File: src/rtl/multi_clk_div.sv
// multi_clk_div: a bank of independent programmable clock dividers.
// Each channel counts enabled clk cycles and flips a phase bit after every
// (active divisor + 1) of them, so the divided output has a 50 % duty cycle.
// A newly loaded divisor is only adopted on a phase flip, which keeps every
// output edge glitch-free and prevents runt pulses.
module multi_clk_div #(
    parameter int CHANNELS  = 2,
    parameter int WIDTH     = 8,
    parameter int RESET_DIV = 0
) (
    input  logic                      clk,
    input  logic                      rst,
    input  logic [CHANNELS-1:0]       en,
    input  logic [CHANNELS-1:0]       inv,
    input  logic [CHANNELS*WIDTH-1:0] div_in,
    input  logic [CHANNELS-1:0]       load,
    output logic [CHANNELS-1:0]       out_wire,
    output logic [CHANNELS-1:0]       tick
);

    // Reset divisor truncated to the counter width once, here.
    localparam logic [WIDTH-1:0] RESET_DIV_W = WIDTH'(RESET_DIV);

    genvar gi;
    generate
        for (gi = 0; gi < CHANNELS; gi++) begin : g_chan
            // Per-channel state; nothing is shared across channels.
            logic [WIDTH-1:0] shadow_reg, shadow_next;
            logic [WIDTH-1:0] active_reg, active_next;
            logic [WIDTH-1:0] cnt_reg, cnt_next;
            logic             q_reg, q_next;
            logic             tick_reg, tick_next;
            logic [WIDTH-1:0] div_k;
            logic             toggle;

            assign div_k  = div_in[gi*WIDTH +: WIDTH];
            // A half-period ends when an enabled cycle finds the counter at
            // the active divisor; the counter therefore never passes it.
            assign toggle = en[gi] && (cnt_reg == active_reg);

            // Next-state: count, flip phase, promote divisor on flips only.
            always_comb begin
                shadow_next = shadow_reg;
                active_next = active_reg;
                cnt_next    = cnt_reg;
                q_next      = q_reg;
                tick_next   = 1'b0;
                if (load[gi]) begin
                    shadow_next = div_k;
                end
                if (toggle) begin
                    cnt_next    = '0;
                    q_next      = ~q_reg;
                    // Tick marks the rising phase edge only, regardless of inv.
                    tick_next   = ~q_reg;
                    // A load landing on the flip itself takes effect at once.
                    active_next = load[gi] ? div_k : shadow_reg;
                end else if (en[gi]) begin
                    cnt_next = cnt_reg + WIDTH'(1);
                end
            end

            // State register; reset wins over enable, load and pending flips.
            always_ff @(posedge clk) begin
                if (rst) begin
                    shadow_reg <= RESET_DIV_W;
                    active_reg <= RESET_DIV_W;
                    cnt_reg    <= '0;
                    q_reg      <= 1'b0;
                    tick_reg   <= 1'b0;
                end else begin
                    shadow_reg <= shadow_next;
                    active_reg <= active_next;
                    cnt_reg    <= cnt_next;
                    q_reg      <= q_next;
                    tick_reg   <= tick_next;
                end
            end

            // Polarity is applied after the register so inv acts immediately
            // and never disturbs the phase or count.
            assign out_wire[gi] = q_reg ^ inv[gi];
            assign tick[gi]     = tick_reg;
        end
    endgenerate

endmodule

File: config.mk
export PLATFORM = ihp-sg13g2
export DESIGN_NAME = multi_clk_div
export DESIGN_NICKNAME = d
export VERILOG_FILES = /design/src/rtl/multi_clk_div.sv
export SDC_FILE = /design/constraint.sdc
export NUM_CORES = 1
export LEC_CHECK = 0
export BUFFER_PORTS_ARGS = -buffer_cell sg13g2_buf_2
export CORE_MARGIN = 24
export CORE_UTILIZATION = 30
export CTS_CLUSTER_DIAMETER = 50
export DETAILED_ROUTE_END_ITERATION = 8
export GPL_TIMING_DRIVEN = 1
export PLACE_DENSITY = 0.5
export SYNTH_ARGS = -nofsm -noshare
export SYNTH_HDL_FRONTEND = slang
export SYNTH_SLANG_ARGS = --single-unit
File: constraint.sdc
create_clock -name clk -period 2 [get_ports clk]
set_input_delay 0.3 -clock clk [delete_from_list [all_inputs] [get_ports clk]]
set_output_delay 0.3 -clock clk [all_outputs]
set_load 0.02 [all_outputs]
# Word-level counts from Yosys, hierarchy flattened

Cells that the tools add are included.

Eq/ne operators: 2
Shift-type cells: 0
Add/subtract/negate cells: 2
Bitwise operators: 6
$mul: 0
Muxes and demuxes: 2
Reduce and logical (&&, ||, !) cells: 6
Div/mod/pow operators: 0
Order comparisons: 0

Operators with widths:

| cell                                        | number |
|---|---|
| adder 8 x 1 -> 8 bit, second input constant | 2 |
| == test 8 bit                               | 2 |
| 2-to-1 mux 8 bit                            | 2 |
| OR reduction 2 bit                          | 4 |
| inverter 1 bit                              | 4 |
| logical AND 1 bit                           | 2 |
| bitwise XOR 1 bit                           | 2 |

Memory bits (read-only): 0
Input bits: 24
Latch bits: 0
Word-level logic and storage cells: 28
Bits in registers: 52
Output and inout port bits: 4
Memory bits (writable): 0
Memories: 0

# Longest topological paths before layout

Gate-level depths: netlist of run 1.

Word-level depth: 4
Gate-level depth with buffers: 6
Depth with buffers taken out: 4

# Worst setup path before layout of run 1

OpenSTA, ideal clock, no wires.

Path type: register to register
Start point: register g_chan[1].cnt_reg[0]
End point: register g_chan[1].active_reg[3]
Arrival time: 0.979 ns
Clock period less this slack: 1.101 ns
Path buffers: 2
Setup time: 0.122 ns
Data required time: 1.878 ns
Setup slack: 0.899 ns
Stages on the path, launching flop included: 7
Cell sequence: dfrbpq_1 > xor2_1 > nor4_2 > and4_1 > buf_8 > buf_16 > mux2_1

Cells in the longest elaborated chain, start to end: 2

Ends and longest elaborated chain:

| element                  | RTL line | text |
|---|---|---|
| start: declaration       | 30       | `logic [WIDTH-1:0] cnt_reg, cnt_next;` |
| start signal: assignment | 74       | `cnt_reg <= cnt_next;` |
| == test 8 bit            | 39       | `assign toggle = en[gi] && (cnt_reg == active_reg);` |
| logical AND 1 bit        | 39       |  |
| end signal: assignment   | 73       | `active_reg <= active_next;` |
| end: declaration         | 29       | `logic [WIDTH-1:0] active_reg, active_next;` |

Every way passes these cells.
A chain may end at the register's enable or synchronous reset.

# Worst setup path after layout of run 1

Start point: register g_chan[0].cnt_reg[3]
End point: register g_chan[0].active_reg[5]

Cells in the longest elaborated chain, start to end: 2

Ends and longest elaborated chain:

| element                  | RTL line |
|---|---|
| start: declaration       | 30 |
| start signal: assignment | 74 |
| == test 8 bit            | 39 |
| logical AND 1 bit        | 39 |
| end signal: assignment   | 73 |
| end: declaration         | 29 |

Every way passes these cells.

==> out/metrics.cfg, run 1 <==
[setup_path]
reg2regPathDepth=5
crit_path_max_fanout=8
crit_type=flip-flop to flip-flop
reg2reg_to=g_chan[0].active_reg[5]
arrival_ns=1.45
r2r-start=g_chan[0].cnt_reg[3]
endpoint_kind=flip-flop
start_kind=flip-flop
cp_data_required_time_ns=2.13
rrSetupSlack_ns=0.68

[clock_network]
cts_setup_buffers=0
htree_levels=3
ctsResizeCount=0
cts_root_buf=buf_4
cts-hold-fix-buffers=0
cts.reportedPaths.clkPinSlew_ns=0.05
cts_buffers=9
max-clock-path-buffers=2
insertion_delay_ns=0.24
tritoncts=done
cts_sinks=52

[yosys]
synth.avg_cell_area_um2=19.8
synth_area_leader_cell=dfrbpq_1
synth_top_area_share_pct=55.3
yosys-top-cells-area=dfrbpq_1 55%, xor2_1 8.8%, mux2_1 4.7%
ys_types=22
yosysSeqAreaShare_pct=55.3
syn_inst=232
synth_warnings=1
ys_seq_elements=52
netlist_area_um2=4600

[timing]
fin_crit_sh_pct=66.2
worst_slack_ns=0.675
slew-limit-headroom_pct=91.6
drv_fanout=0
hold_viol=0
finalMaxSlewViolations=0
fin_skew_ns=0.00366
period_needed_ns=1.32
rsz0062_at_grt=no
fmax_ghz=0.755
tightest_slew_ns=0.211
setup_viol=0
tns_ns=0

[placed_design]
dp_hpwl_mm=5.10
port-buffer-count=27
pre_cts_ws_ns=0.684
gp_congestion=0.456

[die]
die_area_um2=29500
pin_count=28
fp-row-count=32
fp.dieH_um=172
core-area_um2=15000
start_util_pct=30.7
nWellTaps=0
die_w_um=172

[detailed_routing]
avgRoutedWirePerCell_um=20.6
drc_errors=0
drt_iter0_markers=79
drt_wl_total_mm=6.70
ant_nets=0
vias=1655
vias_per_cell=5.09
first_pass_iters=4

[global_routing]
grt-ovfl-total=0
first_global_vias=1745
grt_max_degree=9
antenna_found_initial=0
track_usage_pct=3.28
grt_pass1_wl_mm=10.7

[min_path]
min-delay-start=rst
min_path_type=input pin to flip-flop
min_to=g_chan[1].shadow_reg[0]
hold_depth=2

[power_and_ir_drop]
power.density_nw_per_um2=454
irDropWorstVdd_mv=3.37
p_sw_w=0.000463
pwr-share-clk_pct=16.8
seqPwrFrac_pct=66.0
p_leak_nw=622
combPwrFrac_pct=17.2
power.internal_w=0.00194
swShare_pct=19.2

[flow_run]
maxCapViolations=0

[finish]
nFillCells=971
diodes=0
drive_gt1_share_pct=13.5
nets=347
layout_common_cells=52 x dfrbpq_1, 52 x tiehi, 28 x xor2_1, 27 x buf_2
utilization_pct=35.4
areaGrowthSynthToFinish_pct=15.1

[outcome]
status=finished, final reports clean

-- cells by family after synthesis --
| logic type | share of synthesized area [%] |
|---|---|
| other cells | 0.158 |
| buf+inv | 4.10 |
| simple gates | 19.2 |
| xor+xnor | 10.7 |
| flops | 55.3 |
| mux | 7.33 |
| compound gates | 3.15 |
-- power groups by stage --
stage                     Combinational [W]  Clock [W]  Sequential [W]
after global placement             0.000413          0         0.00161
final                              0.000413   0.000405         0.00159
after floorplan                    0.000413          0         0.00160
after CTS                          0.000419   0.000426         0.00159
after global routing               0.000455   0.000461         0.00160
after detailed placement           0.000415          0         0.00161
-- routing by layer --
layer / track usage (%) / wire length, um / up-vias / part of all wire [%]
Metal5: 0 / 0 / - / 0
Metal4: 0 / 11 / 0 / 0.16
Metal3: 4.92 / 2690 / 6 / 40
Metal2: 8.64 / 4000 / 696 / 60
Metal1: - / - / 953 / -
-- worst max path at each step --
stage                                     from                       to  slack (ns)  cells past startpoint
after floorplan           g_chan[1].cnt_reg[0]  g_chan[1].active_reg[3]        0.90                      6
after global placement    g_chan[0].cnt_reg[3]  g_chan[0].active_reg[6]        0.69                      5
after detailed placement  g_chan[0].cnt_reg[3]  g_chan[0].active_reg[5]        0.68                      5
after CTS                 g_chan[0].cnt_reg[3]  g_chan[0].active_reg[5]        0.67                      5
after global routing      g_chan[0].cnt_reg[3]  g_chan[0].active_reg[7]        0.59                      5
final                     g_chan[0].cnt_reg[3]  g_chan[0].active_reg[5]        0.68                      5
-- cell type report --
type                    instances  area, um2  share of cell area (%)
clock buffers                   9        131                    2.46
multi-input cells             165       1860                    35.1
clock inverters                 4       21.8                   0.411
flip-flops and latches         52       2550                    48.1
tie cells                      52        377                    7.12
repair buffers                 43        361                    6.81
-- synth_stat cells --
| library cell | count |
|---|---|
| a21oi_1 | 16 |
| and2_1 | 3 |
| and4_1 | 3 |
| and4_2 | 1 |
| buf_1 | 10 |
| buf_16 | 1 |
| buf_8 | 3 |
| dfrbpq_1 | 52 |
| mux2_1 | 12 |
| mux2_2 | 6 |
| nand2_1 | 20 |
| nand2b_1 | 16 |
| nand3_1 | 6 |
| nand4_1 | 4 |
| nor2_1 | 3 |
| nor2b_1 | 20 |
| nor3_1 | 18 |
| nor4_1 | 2 |
| nor4_2 | 1 |
| tiehi | 1 |
| xnor2_1 | 6 |
| xor2_1 | 28 |
-- worst max-delay path: stages (launching register included) --
cell and delay [ns]:
dfrbpq_1 0.24, xor2_1 0.12, nor4_1 0.16, and4_1 0.25
buf_1 0.23, mux2_1 0.21
-- stage by stage --
stage / instances / hold WS (ns) / total power, W / cell area, um2
detailed placement: 312 / 0.311 / 0.00203 / 5150
finish: 325 / 0.245 / 0.00241 / 5300
global route: 325 / 0.241 / 0.00251 / 5300
CTS: 325 / 0.238 / 0.00244 / 5300
floorplan: 283 / 0.285 / 0.00201 / 4980
global placement: 312 / 0.310 / 0.00203 / 5150
Note: power is estimated with default switching activity, not from simulation.
==> run 2, diff against run 1 <==
clock period = 1.3 ns   (was 2 ns; I/O delays follow)
==> out/metrics.cfg, run 2 (synthesized netlist as in run 1, its figures left out) <==
[outcome]
status=finished, final reports clean

[setup_path]
crit_path_max_fanout=5  ; -3
start_kind=flip-flop
arrival_ns=1.31  ; -0.14 ns
reg2regPathDepth=5  ; unchanged
crit_type=flip-flop to flip-flop
cp_data_required_time_ns=1.42  ; -0.71 ns
endpoint_kind=flip-flop

[clock_network]
cts-hold-fix-buffers=0  ; unchanged
tritoncts=done
cts_setup_buffers=0  ; unchanged
insertion_delay_ns=0.24  ; about the same
cts_buffers=9  ; unchanged
htree_levels=3  ; unchanged
max-clock-path-buffers=2  ; unchanged
cts.reportedPaths.clkPinSlew_ns=0.05  ; about the same
cts_root_buf=buf_4
cts_sinks=52  ; unchanged
ctsResizeCount=0  ; unchanged

[die]
nWellTaps=0  ; unchanged
die_area_um2=29500  ; unchanged
fp.dieH_um=172  ; unchanged
core-area_um2=15000  ; unchanged
die_w_um=172  ; unchanged
start_util_pct=30.7  ; unchanged
fp-row-count=32  ; unchanged
pin_count=28  ; unchanged

[timing]
finalMaxSlewViolations=0  ; unchanged
tns_ns=0  ; unchanged
fin_skew_ns=0.00864  ; +0.00498 ns
worst_slack_ns=0.113  ; -0.562 ns
drv_fanout=0  ; unchanged
fin_crit_sh_pct=91.3  ; +25 points
fmax_ghz=0.843  ; +12%
slew-limit-headroom_pct=93.4  ; +1.8 points
period_needed_ns=1.19  ; -0.138 ns
hold_viol=0  ; unchanged
setup_viol=0  ; unchanged
rsz0062_at_grt=no
tightest_slew_ns=0.165  ; -0.0462 ns

[finish]
areaGrowthSynthToFinish_pct=15.7
nets=350  ; +0.86%
drive_gt1_share_pct=14.6  ; +1.1 points
layout_common_cells=52 x dfrbpq_1, 52 x tiehi, 31 x buf_2, 28 x xor2_1
diodes=0  ; unchanged
nFillCells=993  ; +2.3%

[detailed_routing]
drt_iter0_markers=85  ; +7.6%
vias_per_cell=5.02  ; -1.5%
vias=1646  ; -0.54%
ant_nets=0  ; unchanged
avgRoutedWirePerCell_um=20.6  ; about the same
drc_errors=0  ; unchanged
drt_wl_total_mm=6.76  ; +0.87%
first_pass_iters=4  ; unchanged

[power_and_ir_drop]
irDropWorstVdd_mv=6.07  ; +80%
swShare_pct=19.2  ; -0.057 points
p_sw_w=0.000713  ; +54%
power.density_nw_per_um2=698  ; +54%
p_leak_nw=615  ; -1.1%
pwr-share-clk_pct=16.7  ; about the same
combPwrFrac_pct=17.6  ; +0.4 points
seqPwrFrac_pct=65.7  ; -0.3 points
power.internal_w=0.00301  ; +55%

[global_routing]
track_usage_pct=3.34  ; +0.054 points
antenna_found_initial=0  ; unchanged
grt_max_degree=9  ; unchanged
grt_pass1_wl_mm=10.9  ; +1.3%
grt-ovfl-total=0  ; unchanged
first_global_vias=1767  ; +1.3%

[flow_run]
maxCapViolations=0  ; unchanged

[placed_design]
gp_congestion=0.456  ; +0.15%
port-buffer-count=27  ; unchanged
dp_hpwl_mm=5.15  ; +1.0%
pre_cts_ws_ns=0.119  ; -0.565 ns

[min_path]
min_path_type=input pin to flip-flop
hold_depth=3  ; +1

## run 2: cell types whose count changed in the layout (fill, tap and decap cells not counted), sizes merged
| cell | before | now |
|---|---|---|
| buf | 52 | 55 |
## run 2: final cells by class
| class | instances | area, um2 | area share (%) |
|---|---|---|---|
| clock inverter | 4 | 21.8 | 0.409 |
| clock buffer | 9 | 131 | 2.45 |
| multi-input combinational | 165 | 1860 | 34.9 |
| timing repair buffer | 46 | 390 | 7.32 |
| sequential | 52 | 2550 | 47.8 |
| tie | 52 | 377 | 7.08 |
## run 2: path summary, 6_finish.rpt
path,startpoint,endpoint,slack (ns)
worst max register to register,g_chan[1].cnt_reg[0],g_chan[1].active_reg[5],0.11
worst min register to register,g_chan[0].shadow_reg[4],g_chan[0].shadow_reg[4],0.32
worst min-delay path,div_in[12],g_chan[1].shadow_reg[4],0.14
worst max-delay path,g_chan[1].cnt_reg[0],g_chan[1].active_reg[5],0.11
## run 2: per-stage QoR
stage	instances	instance area, um2	hold WS (ns)	utilization (%)	power (W)
2_1_floorplan	283	4980	0.282	-	0.00309
3_3_place_gp	315	5180	0.303	34.6	0.00314
3_5_place_dp	315	5180	0.306	34.6	0.00314
4_1_cts	328	5330	0.132	35.6	0.00376
5_1_grt	328	5330	0.131	35.6	0.00388
6_report	328	5330	0.143	35.6	0.00372
## run 2: power by group through the flow
stage | logic [W] | clock network, W | registers [W]
floorplan | 0.000636 | 0 | 0.00246
detailed placement | 0.000661 | 0 | 0.00248
global placement | 0.000659 | 0 | 0.00248
finish | 0.000656 | 0.000620 | 0.00245
global route | 0.000724 | 0.000701 | 0.00246
CTS | 0.000663 | 0.000647 | 0.00245
## run 2: worst max-delay path, stage by stage (launching register included)
cell	delay [ns]
dfrbpq_1	0.23
xor2_1	0.14
nor4_2	0.17
and4_1	0.20
buf_1	0.14
mux2_2	0.20
## run 2: routing by layer
layer / routed length, um / GRT usage, %
Metal4: 61 / 0
Metal5: 0 / 0
Metal2: 4160 / 9.06
Metal3: 2530 / 4.79
==> run 3, diff against run 2 <==
CORE_ASPECT_RATIO = 0.8   (was default)
CTS_BUF_LIST = sg13g2_buf_4 sg13g2_buf_8 sg13g2_buf_16   (was default)
REMOVE_ABC_BUFFERS = 1   (was default)
==> out/metrics.cfg, run 3 (synthesized netlist as in run 1, its figures left out) <==
[die]
pin_count=28  ; unchanged
fp-row-count=28  ; -13%
die_w_um=187  ; +8.5%
core-area_um2=14600  ; -2.3%
die_area_um2=29600  ; +0.25%
fp.dieH_um=159  ; -7.6%
nWellTaps=0  ; unchanged
start_util_pct=31.5  ; +0.73 points

[placed_design]
gp_congestion=0.456  ; -0.13%
port-buffer-count=27  ; unchanged
dp_hpwl_mm=5.38  ; +4.5%
pre_cts_ws_ns=0.0901  ; -0.0290 ns

[clock_network]
cts_setup_buffers=0  ; unchanged
cts_root_buf=buf_4
htree_levels=3  ; unchanged
cts_buffers=9  ; unchanged
max-clock-path-buffers=2  ; unchanged
cts-hold-fix-buffers=0  ; unchanged
cts_sinks=52  ; unchanged
insertion_delay_ns=0.23  ; about the same
tritoncts=done
cts.reportedPaths.clkPinSlew_ns=0.05  ; about the same
ctsResizeCount=0  ; unchanged

[timing]
rsz0062_at_grt=no
tns_ns=0  ; unchanged
fin_skew_ns=0.00339  ; -0.00526 ns
drv_fanout=0  ; unchanged
setup_viol=0  ; unchanged
fmax_ghz=0.839  ; -0.41%
slew-limit-headroom_pct=93.7  ; +0.26 points
period_needed_ns=1.19  ; +0.00492 ns
hold_viol=0  ; unchanged
worst_slack_ns=0.108  ; -0.00491 ns
fin_crit_sh_pct=91.7  ; +0.38 points
tightest_slew_ns=0.159  ; -0.00645 ns
finalMaxSlewViolations=0  ; unchanged

[detailed_routing]
drc_errors=0  ; unchanged
drt_wl_total_mm=6.82  ; +0.92%
ant_nets=0  ; unchanged
avgRoutedWirePerCell_um=20.8  ; +0.92%
vias=1653  ; +0.43%
vias_per_cell=5.04  ; +0.43%
drt_iter0_markers=80  ; -5.9%
first_pass_iters=4  ; unchanged

[min_path]
min_path_type=input pin to flip-flop

[global_routing]
grt-busiest-layer=Metal2
grt_util_metal2_pct=6.73  ; -2.3 points
antenna_found_initial=0  ; unchanged
grt_pass1_wl_mm=10.7  ; -1.5%
grt_max_degree=9  ; unchanged
grt-ovfl-total=0  ; unchanged
metal4_usage_pct=0  ; unchanged
grtUsagemetal3_pct=6.17  ; +1.4 points
track_usage_pct=3.22  ; -0.12 points
first_global_vias=1767  ; unchanged

[power_and_ir_drop]
swShare_pct=18.7  ; -0.46 points
irDropWorstVdd_mv=4.01  ; -34%
power.internal_w=0.00302  ; +0.55%
combPwrFrac_pct=18.0  ; +0.4 points
pwr-share-clk_pct=16.2  ; -0.5 points
power.density_nw_per_um2=695  ; -0.43%
total_power_w=0.00372  ; about the same
seqPwrFrac_pct=65.7  ; about the same
p_leak_nw=595  ; -3.3%
p_sw_w=0.000696  ; -2.4%

[setup_path]
start_kind=flip-flop
crit_path_max_fanout=5  ; unchanged
endpoint_kind=flip-flop
crit_type=flip-flop to flip-flop
cp_data_required_time_ns=1.42  ; about the same
arrival_ns=1.31  ; about the same

[finish]
layout_common_cells=52 x dfrbpq_1, 52 x tiehi, 30 x buf_2, 28 x xor2_1
areaGrowthSynthToFinish_pct=16.2
diodes=0  ; unchanged
nFillCells=951  ; -4.2%
multi_input_area_um2=1860  ; unchanged
drive_gt1_share_pct=14.9  ; +0.30 points
nets=350  ; unchanged
seq_area_um2=2550  ; unchanged
utilization_pct=36.6  ; +1.0 points

[flow_run]
maxCapViolations=0  ; unchanged

[outcome]
status=finished, final reports clean

run 3: layer usage:
layer / part of all wire, % / wire length (um)
Metal2: 49 / 3360
Metal4: 0.53 / 36
Metal5: 0 / 0
Metal3: 50 / 3430
run 3: path summary, 6_finish.rpt:
check | to | cells past startpoint | from | slack, ns
worst max-delay path | g_chan[1].active_reg[6] | 5 | g_chan[1].cnt_reg[0] | 0.11
worst min-delay path | g_chan[0].shadow_reg[2] | 3 | div_in[2] | 0.15
worst max register to register | g_chan[1].active_reg[6] | 5 | g_chan[1].cnt_reg[0] | 0.11
worst min register to register | g_chan[0].shadow_reg[5] | 2 | g_chan[0].shadow_reg[5] | 0.31
run 3: critical path, cell delays in order (launching register included):
cell and delay, ns:
dfrbpq_1 0.25, xor2_1 0.12, nor4_2 0.17, and4_1 0.20, buf_1 0.14, mux2_2 0.20
run 3: per-stage QoR:
stage	cells	hold WS [ns]	cell area (um2)
3_5_place_dp	315	0.305	5200
2_1_floorplan	269	0.254	4790
5_1_grt	328	0.131	5350
3_3_place_gp	315	0.306	5200
4_1_cts	328	0.139	5350
6_report	328	0.152	5350
run 3: power by group through the flow:
stage	logic, W	clock network [W]	registers, W
finish	0.000670	0.000604	0.00245
global route	0.000743	0.000690	0.00246
CTS	0.000678	0.000634	0.00245
detailed placement	0.000676	0	0.00248
global placement	0.000672	0	0.00248
floorplan	0.000462	0	0.00246
run 3: area by class of cell:
cell class              instances  area share [%]
tie cells                      52            7.05
flip-flops and latches         52            47.6
clock inverters                 4           0.407
repair buffers                 46            7.70
clock buffers                   9            2.44
multi-input cells             165            34.8
